==> src/rtl/tt_tile_bist.sv <==
// Self-test engine for a Tiny Tapeout tile: an LFSR drives stimulus into the DUT, and a MISR
// compacts the DUT responses into a signature that is checked against a golden value at end of run.
module tt_tile_bist #(
   parameter int unsigned          WIDTH  = 8,
   parameter int unsigned          CYCLES = 256,
   parameter int unsigned          LAT    = 0,
   parameter logic [WIDTH-1:0]     POLY   = WIDTH'(8'h1D),
   parameter logic [WIDTH-1:0]     SEED   = WIDTH'(8'h01)
) (
   input  logic             clk,
   input  logic             rst_n,
   input  logic             ena,
   input  logic             start,
   input  logic [WIDTH-1:0] dut_out,
   input  logic [WIDTH-1:0] expected,
   output logic [WIDTH-1:0] stim,
   output logic             busy,
   output logic             done,
   output logic             pass,
   output logic [WIDTH-1:0] signature
);

   localparam int unsigned TOTAL = CYCLES + LAT;
   localparam int unsigned CW    = $clog2(TOTAL + 1);
   localparam logic [CW-1:0] LAST  = CW'(TOTAL - 1);
   localparam logic [CW-1:0] LAT_C = CW'(LAT);

   typedef enum logic [1:0] {
      IDLE = 2'd0,
      RUN  = 2'd1,
      DONE = 2'd2
   } state_t;

   state_t            state;
   logic [WIDTH-1:0]  lfsr;
   logic [WIDTH-1:0]  misr;
   logic [CW-1:0]     cnt;
   logic [WIDTH-1:0]  misr_nxt_c;
   logic              sample_c;

   // Shared Galois step for both the stimulus LFSR and the response MISR.
   function automatic logic [WIDTH-1:0] step(input logic [WIDTH-1:0] x);
      return {x[WIDTH-2:0], 1'b0} ^ (x[WIDTH-1] ? POLY : '0);
   endfunction

   assign misr_nxt_c = step(misr) ^ dut_out;

   // Responses only become meaningful once the DUT latency has elapsed.
   if (LAT == 0) begin : g_nolat
      assign sample_c = 1'b1;
   end else begin : g_lat
      assign sample_c = (cnt >= LAT_C);
   end

   always_ff @(posedge clk or negedge rst_n) begin
      if (!rst_n) begin
         state <= IDLE;
         lfsr  <= SEED;
         misr  <= '0;
         cnt   <= '0;
         pass  <= 1'b0;
         stim  <= '0;
         busy  <= 1'b0;
         done  <= 1'b0;
      end else if (ena) begin
         case (state)
            RUN: begin
               lfsr <= step(lfsr);
               stim <= step(lfsr);
               cnt  <= cnt + CW'(1);
               if (sample_c) begin
                  misr <= misr_nxt_c;
               end
               // Final sample: compare against the signature being written this edge.
               if (cnt == LAST) begin
                  state <= DONE;
                  pass  <= (misr_nxt_c == expected);
                  stim  <= '0;
                  busy  <= 1'b0;
                  done  <= 1'b1;
               end
            end
            IDLE, DONE: begin
               stim <= '0;
               if (start) begin
                  state <= RUN;
                  lfsr  <= SEED;
                  stim  <= SEED;
                  misr  <= '0;
                  cnt   <= '0;
                  pass  <= 1'b0;
                  busy  <= 1'b1;
                  done  <= 1'b0;
               end
            end
            default: begin
               state <= IDLE;
               stim  <= '0;
               busy  <= 1'b0;
               done  <= 1'b0;
            end
         endcase
      end
   end

   assign signature = misr;

endmodule
==> config.mk <==
export PLATFORM = ihp-sg13g2
export DESIGN_NAME = tt_tile_bist
export DESIGN_NICKNAME = d
export VERILOG_FILES = /design/src/rtl/tt_tile_bist.sv
export SDC_FILE = /design/constraint.sdc
export NUM_CORES = 1
export LEC_CHECK = 0
export CAP_MARGIN = 20
export CORE_MARGIN = 24
export CORE_UTILIZATION = 55
export DETAILED_ROUTE_END_ITERATION = 7
export DONT_BUFFER_PORTS = 1
export GPL_TIMING_DRIVEN = 0
export MAX_ROUTING_LAYER = Metal4
export PLACE_DENSITY = 0.77
export SLEW_MARGIN = 0
export SYNTH_ARGS = -nofsm -noshare
export SYNTH_HDL_FRONTEND = slang
export SYNTH_SLANG_ARGS = --single-unit
==> constraint.sdc <==
create_clock -name clk -period 2.24 [get_ports clk]
set_input_delay 0.112 -clock clk [delete_from_list [all_inputs] [get_ports clk]]
set_output_delay 0.112 -clock clk [all_outputs]
set_load 0.1 [all_outputs]
==> results of run 1 <==
==> worst reg2reg max path: stages (launching register included) <==
cell and delay (ps):
dfrbpq_2 330, buf_2 140, buf_1 180, nor2b_1 110, o21ai_1 100, buf_1 150
buf_4 130, buf_1 170, buf_2 140, buf_1 180, nand2_1 100, o21ai_1 60
==> registers in the layout, indices dropped and copies added, names as in the netlist <==
register	flops
signature	8
cnt	9
busy	1
pass	1
state	1
stim	8
lfsr	8
==> Yosys cell counts <==
master,n,area (um2)
nand2b_1,3,27.22
buf_1,4,29.03
nor4_1,1,10.89
nand4_1,2,21.77
or2_2,1,10.89
nand2_2,1,10.89
xnor2_1,13,188.7
nor2_1,10,72.58
inv_1,14,76.20
nor3_1,6,54.43
mux2_1,1,18.14
and2_1,3,27.22
xor2_1,9,130.6
nor2b_2,1,12.70
a21oi_1,6,54.43
buf_4,1,14.52
dfrbpq_1,36,1764
nor2_2,1,10.89
nand3_1,5,45.36
nor2b_1,4,36.29
nand2_1,18,130.6
nor4_2,1,21.77
a22oi_1,9,97.64
buf_2,3,27.22
o21ai_1,25,226.8
a21o_1,8,101.6
or4_1,1,14.52
==> placed cells by master (no fill, tap or decap), drive strengths merged, types with 3 or more instances in the layout <==
cell type,n
a21o,8
nand3,5
inv,18
nor2,11
nand2,19
nor3,6
nor2b,5
dfrbpq,36
buf,28
and2,3
a21oi,6
a22oi,9
xor2,9
xnor2,13
o21ai,25
nand2b,3
==> area by class of cell <==
type,instances,area share
Clock inverter,4,0.006214
Multi-Input combinational cell,129,0.3786
Inverter,14,0.02175
Buffer,8,0.02020
Timing Repair Buffer,13,0.03211
Clock buffer,9,0.03729
Sequential cell,36,0.5039
==> where the power goes <==
group	total (W)	switching, W	internal [W]
Combinational	0.000321	0.000176	0.000145
Clock	0.000300	0.000148	0.000152
Sequential	0.00145	0.000374	0.00107
==> how the worst max path moves through the flow <==
stage	startpoint	end	slack, ps	depth (start not counted)
6_report	busy	signature[3]	330	11
5_1_grt	busy	lfsr[1]	170	11
4_1_cts	busy	signature[3]	140	11
3_5_place_dp	busy	signature[3]	150	11
3_3_place_gp	busy	signature[0]	630	7
2_1_floorplan	busy	signature[0]	790	7
==> through the flow <==
stage               area, um2  total power, W
finish                   3504        0.002070
global route             3504        0.002159
CTS                      3466        0.002071
detailed placement       3280        0.001764
global placement         3237        0.001735
floorplan                3237        0.001670
==> per-layer routing <==
metal,GRT usage,vias up,wire (um)
Metal5,-,-,0
Metal4,0,0,149
Metal2,0.1509,641,3362
Metal3,0.08159,34,2649
Metal1,-,708,-
==> cell families after synthesis <==
family          after synthesis  share of synthesized area
mux                           1                   0.005606
xor+xnor                     22                    0.09867
buf+inv                      22                    0.04541
simple gates                 58                     0.1570
compound gates               48                     0.1485
flops                        36                     0.5449
==> what timing repair did <==
| item | in CTS | in global routing |
|---|---|---|
| endpoints found under the setup margin | 0 | 2 |
| endpoints found under the hold margin | 17 | 0 |
| resized for setup | 0 | 1 |
| hold buffers | 2 | 0 |
| setup buffers | 0 | 0 |
==> run_results.csv, run 1 <==
group,metric,value,unit
critical_path,cpPeakStageDelay,330,ps
die,core_area,5481,um2
synthesis,synth_seq_cells,36,
cts,cts.sinks,36,
timing,period_share,0.8527,
critical_path,crit_chain,"buf_2 > buf_1 > nor2b_1 > o21ai_1 > buf_1 > buf_4 > buf_1 > buf_2 > buf_1 > nand2_1 > o21ai_1",
cells_and_area,fill_cells,268,
synthesis,avgSynthCellArea,17.31,um2
place,routabilityCongestion,0.6748,
critical_path,start_kind,"register",
cts,tritoncts,"done",
cells_and_area,syn_to_final_growth,8.240,%
route,drc,0,
synthesis,syn_inst,187,
die,die_w,124.7,um
synthesis,synth_warnings,1,
critical_path,timing.rr.start,"busy",
cts,clk_pin_slew,40,ps
timing,slew_viol_final,0,
worst_hold_path,hold_depth,2,
pwr,p_per_area,590.7,nW/um2
worst_hold_path,min_from,"ena",
grt,antenna_found_initial,0,
timing,drv_fanout,0,
cts,root_buffer,"buf_4",
grt,grt_pass1_vias,1405,
timing,finalHoldViolCount,0,
route,wl,6161,um
critical_path,cp_common_cell,"buf_1",
timing,setup_violations,0,
route,routedWlPerCell,28.92,um
timing,tightest_slew,491.2,ps
timing,max_slew_margin,0.8041,
worst_hold_path,hold_path_end,"busy",
synthesis,yosysSeqAreaShare,0.5449,
timing,clock_skew,4.658,ps
critical_path,r2r_end,"signature[3]",
synthesis,synth_cell_types,27,
critical_path,reg2reg_depth,11,
cells_and_area,antennaDiodeCount,0,
cells_and_area,drive_above_1_share,0.08920,
critical_path,critPathRequiredTime,2330,ps
place,place_hpwl,4548,um
die,die_area,15550,um2
critical_path,critPathTopFamily,"buffers and inverters",
die,die_h,124.7,um
cells_and_area,nNetsFinal,231,
timing,min_period,1910,ps
timing,setup_slack,329.8,ps
timing,whs,57.85,ps
place,dpl.cell_count,193,
grt,grt_max_degree,20,
run,max-cap-violations,0,
cells_and_area,fin_util,0.6392,
die,taps,0,
place,port_buffers,0,
cells_and_area,instances_no_fill,213,
critical_path,path_buf_inv,7,
cells_and_area,seq_area,1765,um2
critical_path,path_class,"reg2reg",
synthesis,synth_fp_nets,207,
critical_path,slowest_stage,"dfrbpq_2",
die,start_util,0.5905,
critical_path,path_max_fanout,8,
route,ant_nets,0,
place,place_ws,153.5,ps
die,fp-row-count,19,
pwr,ir_drop,0.004491,V
grt,grt_usage,0.07788,
synthesis,syn-cell-area,3237,um2
cts,cts_buffers,9,
critical_path,r2r_slack,330,ps
grt,grt_pass1_wl,9504,um
route,initialDrtViolationCount,99,
cts,cts_buffer_depth,2,
cts,clkLatencyLatePin,220,ps
worst_hold_path,hold_class,"in2reg",
cells_and_area,multi_input_area,1326,um2
timing,max_freq,0.5235,GHz
die,io_pins,39,
route,dr.pass1.iters,4,
route,num_vias,1383,
route,vias_per_cell,6.493,
outcome,outcome,"finished clean",
pwr,leakagePower,141.9,nW
grt,overflow,0,
timing,rsz0062_at_grt,"no",
cts,htreeDepth,3,
critical_path,worstPathArrival,2000,ps
timing,final.setup.tns,0,ps
critical_path,worstSetupEndpointType,"register",
Note: power is estimated with default switching activity, not from simulation.
==> inputs of run 2 (changes only) <==
- ABC_CLOCK_PERIOD_IN_PS: unset -> 2240
- HOLD_SLACK_MARGIN: unset -> 0.03
- RECOVER_POWER: unset -> 25
==> run_results.csv, run 2 (synthesized netlist as in run 1, its figures left out) <==
group,metric,value,unit
critical_path,path_max_fanout,8,
worst_hold_path,hold_path_end,"busy",
worst_hold_path,hold_depth,2,
cells_and_area,multi_input_area,1326,um2
cells_and_area,nNetsFinal,231,
route,drc,0,
route,vias_per_cell,6.526,
outcome,outcome,"finished clean",
die,fp-row-count,19,
timing,min_period,1911,ps
die,io_pins,39,
cells_and_area,largest-register,"cnt",
critical_path,r2r_end,"signature[3]",
place,port_buffers,0,
grt,antenna_found_initial,0,
critical_path,worstPathArrival,2000,ps
critical_path,crit_chain,"buf_2 > buf_1 > nor2b_1 > o21ai_1 > buf_1 > buf_4 > buf_1 > buf_2 > buf_1 > nand2_1 > o21ai_1",
grt,grt_pass1_wl,9446,um
grt,grt_pass1_vias,1395,
timing,max_freq,0.5233,GHz
cells_and_area,drive_above_1_share,0.08920,
cells_and_area,fill_cells,272,
worst_hold_path,min_from,"ena",
timing,setup_violations,0,
worst_hold_path,hold_class,"in2reg",
cells_and_area,instances_no_fill,213,
die,taps,0,
timing,final.setup.tns,0,ps
critical_path,path_buf_inv,7,
pwr,ir_drop,0.004666,V
timing,drv_fanout,0,
die,die_h,124.7,um
timing,period_share,0.8531,
place,place_hpwl,4548,um
critical_path,start_kind,"register",
critical_path,critPathTopFamily,"buffers and inverters",
place,dpl.cell_count,193,
cells_and_area,syn_to_final_growth,7.959,%
cells_and_area,seq_area,1765,um2
die,die_w,124.7,um
critical_path,cpPeakStageDelay,330,ps
cells_and_area,antennaDiodeCount,0,
route,wl,6141,um
cts,cts_buffers,9,
pwr,p_per_area,590.8,nW/um2
route,dr.pass1.iters,4,
timing,clock_skew,4.223,ps
critical_path,cp_num_cells,11,
die,start_util,0.5905,
cts,clk_pin_slew,40,ps
pwr,leakagePower,141.6,nW
timing,tightest_slew,483.5,ps
cells_and_area,layout_commonest_cell,"dfrbpq_1",
cts,cts.sinks,36,
timing,max_slew_margin,0.8072,
grt,grt_usage,0.07770,
route,ant_nets,0,
grt,overflow,0,
timing,finalHoldViolCount,0,
die,die_area,15550,um2
cts,cts_buffer_depth,2,
cts,htreeDepth,3,
critical_path,slowest_stage,"dfrbpq_2",
critical_path,reg2reg_depth,11,
route,num_vias,1390,
cts,root_buffer,"buf_4",
cells_and_area,largest_reg_flops,9,
die,core_area,5481,um2
timing,slew_viol_final,0,
run,max-cap-violations,0,
cells_and_area,layout_common_cells,"dfrbpq_1, o21ai_1, inv_1, nand2_1, buf_1",
critical_path,timing.rr.start,"busy",
critical_path,path_class,"reg2reg",
route,routedWlPerCell,28.83,um
critical_path,critPathRequiredTime,2330,ps
route,initialDrtViolationCount,104,
cts,clkLatencyLatePin,220,ps
critical_path,worstSetupEndpointType,"register",
critical_path,r2r_slack,330,ps
timing,rsz0062_at_grt,"no",
critical_path,cp_common_cell,"buf_1",
place,routabilityCongestion,0.6748,
cts,tritoncts,"done",
grt,grt_max_degree,37,
## run 2: changes by cell type in the layout (fill, tap and decap cells not counted), sizes merged
| cell | before | now |
|---|---|---|
| dlygate4sd3 | 2 | 1 |
| buf | 28 | 29 |
## run 2: how the worst max path moves through the flow
stage	endpoint	startpoint
after global placement	signature[0]	busy
final	signature[3]	busy
after CTS	signature[3]	busy
after global routing	lfsr[1]	busy
after floorplan	signature[0]	busy
after detailed placement	signature[3]	busy
## run 2: cell type report
| class | count | share of cell area |
|---|---|---|
| clock inverters | 4 | 0.006231 |
| flip-flops and latches | 36 | 0.5052 |
| repair buffers | 13 | 0.02960 |
| multi-input cells | 129 | 0.3795 |
| plain buffers | 8 | 0.02025 |
| inverters | 14 | 0.02181 |
| clock buffers | 9 | 0.03738 |
## run 2: where the power goes
| part | total, W | internal, W | switching (W) |
|---|---|---|---|
| Sequential | 0.00145 | 0.00108 | 0.000373 |
| Combinational | 0.000320 | 0.000144 | 0.000176 |
| Clock | 0.000296 | 0.000152 | 0.000144 |
| Total | 0.00206 | 0.00137 | 0.000693 |
## run 2: repair_timing
action,in CTS,in global routing
setup buffers,0,0
hold endpoints to repair,36,0
gates resized for setup,0,1
endpoints found under the setup margin,0,2
hold buffers,1,0
## run 2: metrics by stage
stage | setup slack (ps) | utilization | area (um2) | total power [W] | hold slack, ps
2_1_floorplan | 786.0 | - | 3237 | 0.001670 | 209.0
3_3_place_gp | 633.4 | 0.5905 | 3237 | 0.001735 | 226.9
3_5_place_dp | 153.5 | 0.5985 | 3280 | 0.001764 | 226.1
4_1_cts | 144.6 | 0.6293 | 3449 | 0.002071 | 49.49
5_1_grt | 165.1 | 0.6375 | 3495 | 0.002158 | 37.35
6_report | 329.1 | 0.6375 | 3495 | 0.002064 | 62.57
## run 2: per-layer routing
metal   GRT usage  vias to the layer above  wire length, um
Metal1          -                      710                -
Metal2     0.1512                      648             3354
Metal5          -                        -                0
Metal4          0                        0              177
Metal3    0.08090                       32             2609
==> inputs of run 3 (changes only) <==
- GPL_ROUTABILITY_DRIVEN: unset -> 0
- GPL_TIMING_DRIVEN: 0 -> 1
==> run_results.csv, run 3 (synthesized netlist as in run 1, its figures left out) <==
group,metric,value,unit
route,num_vias,1339,
cells_and_area,syn_to_final_growth,7.119,%
pwr,p_per_area,593.9,nW/um2
route,drc,0,
route,ant_nets,0,
cells_and_area,layout_common_cells,"dfrbpq_1, o21ai_1, inv_1, nand2_1, buf_1",
timing,max_freq,0.6656,GHz
grt,grt_usage,0.07447,
route,wl,5961,um
timing,min_period,1503,ps
critical_path,worstSetupEndpointType,"register",
pwr,ir_drop,0.007676,V
die,io_pins,39,
cts,postCtsResizedCells,0,
route,dr.max_layer_used,"Metal4",
critical_path,path_max_fanout,6,
timing,clock_skew,5.701,ps
die,die_w,124.7,um
timing,drv_fanout,0,
cts,htreeDepth,3,
timing,tightest_slew,606.3,ps
outcome,outcome,"finished clean",
cts,cts_buffer_depth,2,
critical_path,crit_chain,"buf_1 > nor2b_1 > o21ai_1 > buf_1 > buf_1 > nor3_1 > a21oi_1 > o21ai_1",
cts,tritoncts,"done",
pwr,leakagePower,142.2,nW
critical_path,crit_start,"busy",
route,wl_metal2,3350,um
die,core_area,5481,um2
die,die_area,15550,um2
critical_path,critPathRequiredTime,2330,ps
cts,cts.sinks,36,
cells_and_area,drive_above_1_share,0.06667,
place,port_buffers,0,
grt,overflow,0,
worst_hold_path,min_from,"ena",
cells_and_area,fin_util,0.6326,
cells_and_area,nNetsFinal,228,
cts,clk_pin_slew,40,ps
timing,finalHoldViolCount,0,
cells_and_area,largest_reg_flops,9,
route,initialDrtViolationCount,90,
grt,grt_max_degree,37,
timing,slew_viol_final,0,
cells_and_area,fill_cells,279,
worst_hold_path,hold_class,"in2reg",
cells_and_area,layout_commonest_cell,"dfrbpq_1",
timing,setup_violations,0,
timing,rsz0062_at_grt,"no",
place,place_hpwl,4426,um
grt,grt_pass1_wl,9100,um
die,start_util,0.5905,
critical_path,slowest_stage,"dfrbpq_1",
run,max-cap-violations,0,
route,wl_metal4,106,um
timing,final.setup.tns,0,ps
die,taps,0,
critical_path,start_kind,"register",
die,die_h,124.7,um
critical_path,critPathTopFamily,"buffers and inverters",
route,dr_wl_metal3,2504,um
critical_path,path_class,"reg2reg",
cts,clkLatencyLatePin,220,ps
cells_and_area,largest-register,"cnt",
critical_path,worstPathArrival,1590,ps
cells_and_area,antennaDiodeCount,0,
critical_path,timing.rr.start,"busy",
cts,root_buffer,"buf_4",
cts,cts_buffers,9,
grt,grt_pass1_vias,1381,
grt,antenna_found_initial,0,
route,dr.pass1.iters,4,
timing,max_slew_margin,0.7582,
route,routedWlPerCell,28.39,um
critical_path,cp_common_cell,"buf_1",
die,fp-row-count,19,
critical_path,path_buf_inv,3,
route,vias_per_cell,6.376,
timing,period_share,0.6708,
critical_path,cpPeakStageDelay,240,ps
-- run 3: changes by cell type in the layout (fill, tap and decap cells not counted), sizes merged --
cell / change
buf: -4
dlygate4sd3: +1
-- run 3: metrics by stage --
step | cell area (um2) | worst slack (ps) | power, W | instances | hold slack [ps]
floorplan | 3237 | 786.0 | 0.001670 | 187 | 209.0
global placement | 3239 | 913.9 | 0.001730 | 189 | 191.0
detailed placement | 3239 | 775.8 | 0.001757 | 189 | 196.3
CTS | 3424 | 749.4 | 0.002066 | 204 | 57.48
global route | 3467 | 618.6 | 0.002152 | 210 | 50.67
finish | 3467 | 737.5 | 0.002059 | 210 | 64.67
-- run 3: timing repair --
| item | 4_1_cts | 5_1_grt |
|---|---|---|
| endpoints found under the hold margin | 41 | 0 |
| setup buffers | 0 | 0 |
| endpoints found under the setup margin | 0 | 0 |
| hold buffers | 2 | 0 |
-- run 3: worst register-to-register path: stages (launching register included) --
cell and delay [ps]:
dfrbpq_1 240, buf_1 160, nor2b_1 200, o21ai_1 220
buf_1 160, buf_1 130, nor3_1 110, a21oi_1 60
o21ai_1 90
-- run 3: worst paths after layout --
kind,to,slack (ps),depth (start not counted)
worst max-delay path,cnt[4],740,8
worst min-delay path,cnt[3],60,3
worst max register to register,cnt[4],740,8
worst min register to register,lfsr[1],300,2
max in group asynchronous,lfsr[1],1250,3
min in group asynchronous,stim[3],430,1
-- run 3: per-layer routing --
layer,up-vias,GRT usage
Metal5,-,-
Metal4,0,0.0002966
Metal3,24,0.07931
Metal2,614,0.1423
Metal1,701,-
-- run 3: area by class of cell --
class | count | area, um2 | share of cell area
flip-flops and latches | 36 | 1764 | 0.5086
multi-input cells | 129 | 1326 | 0.3825
repair buffers | 18 | 148.8 | 0.04291
clock buffers | 9 | 130.6 | 0.03768
inverters | 14 | 76.20 | 0.02198
clock inverters | 4 | 21.77 | 0.006279
-- run 3: power breakdown --
| part | internal (W) | switching, W |
|---|---|---|
| clock network | 0.000152 | 0.000144 |
| logic | 0.000139 | 0.000178 |
| registers | 0.00107 | 0.000372 |
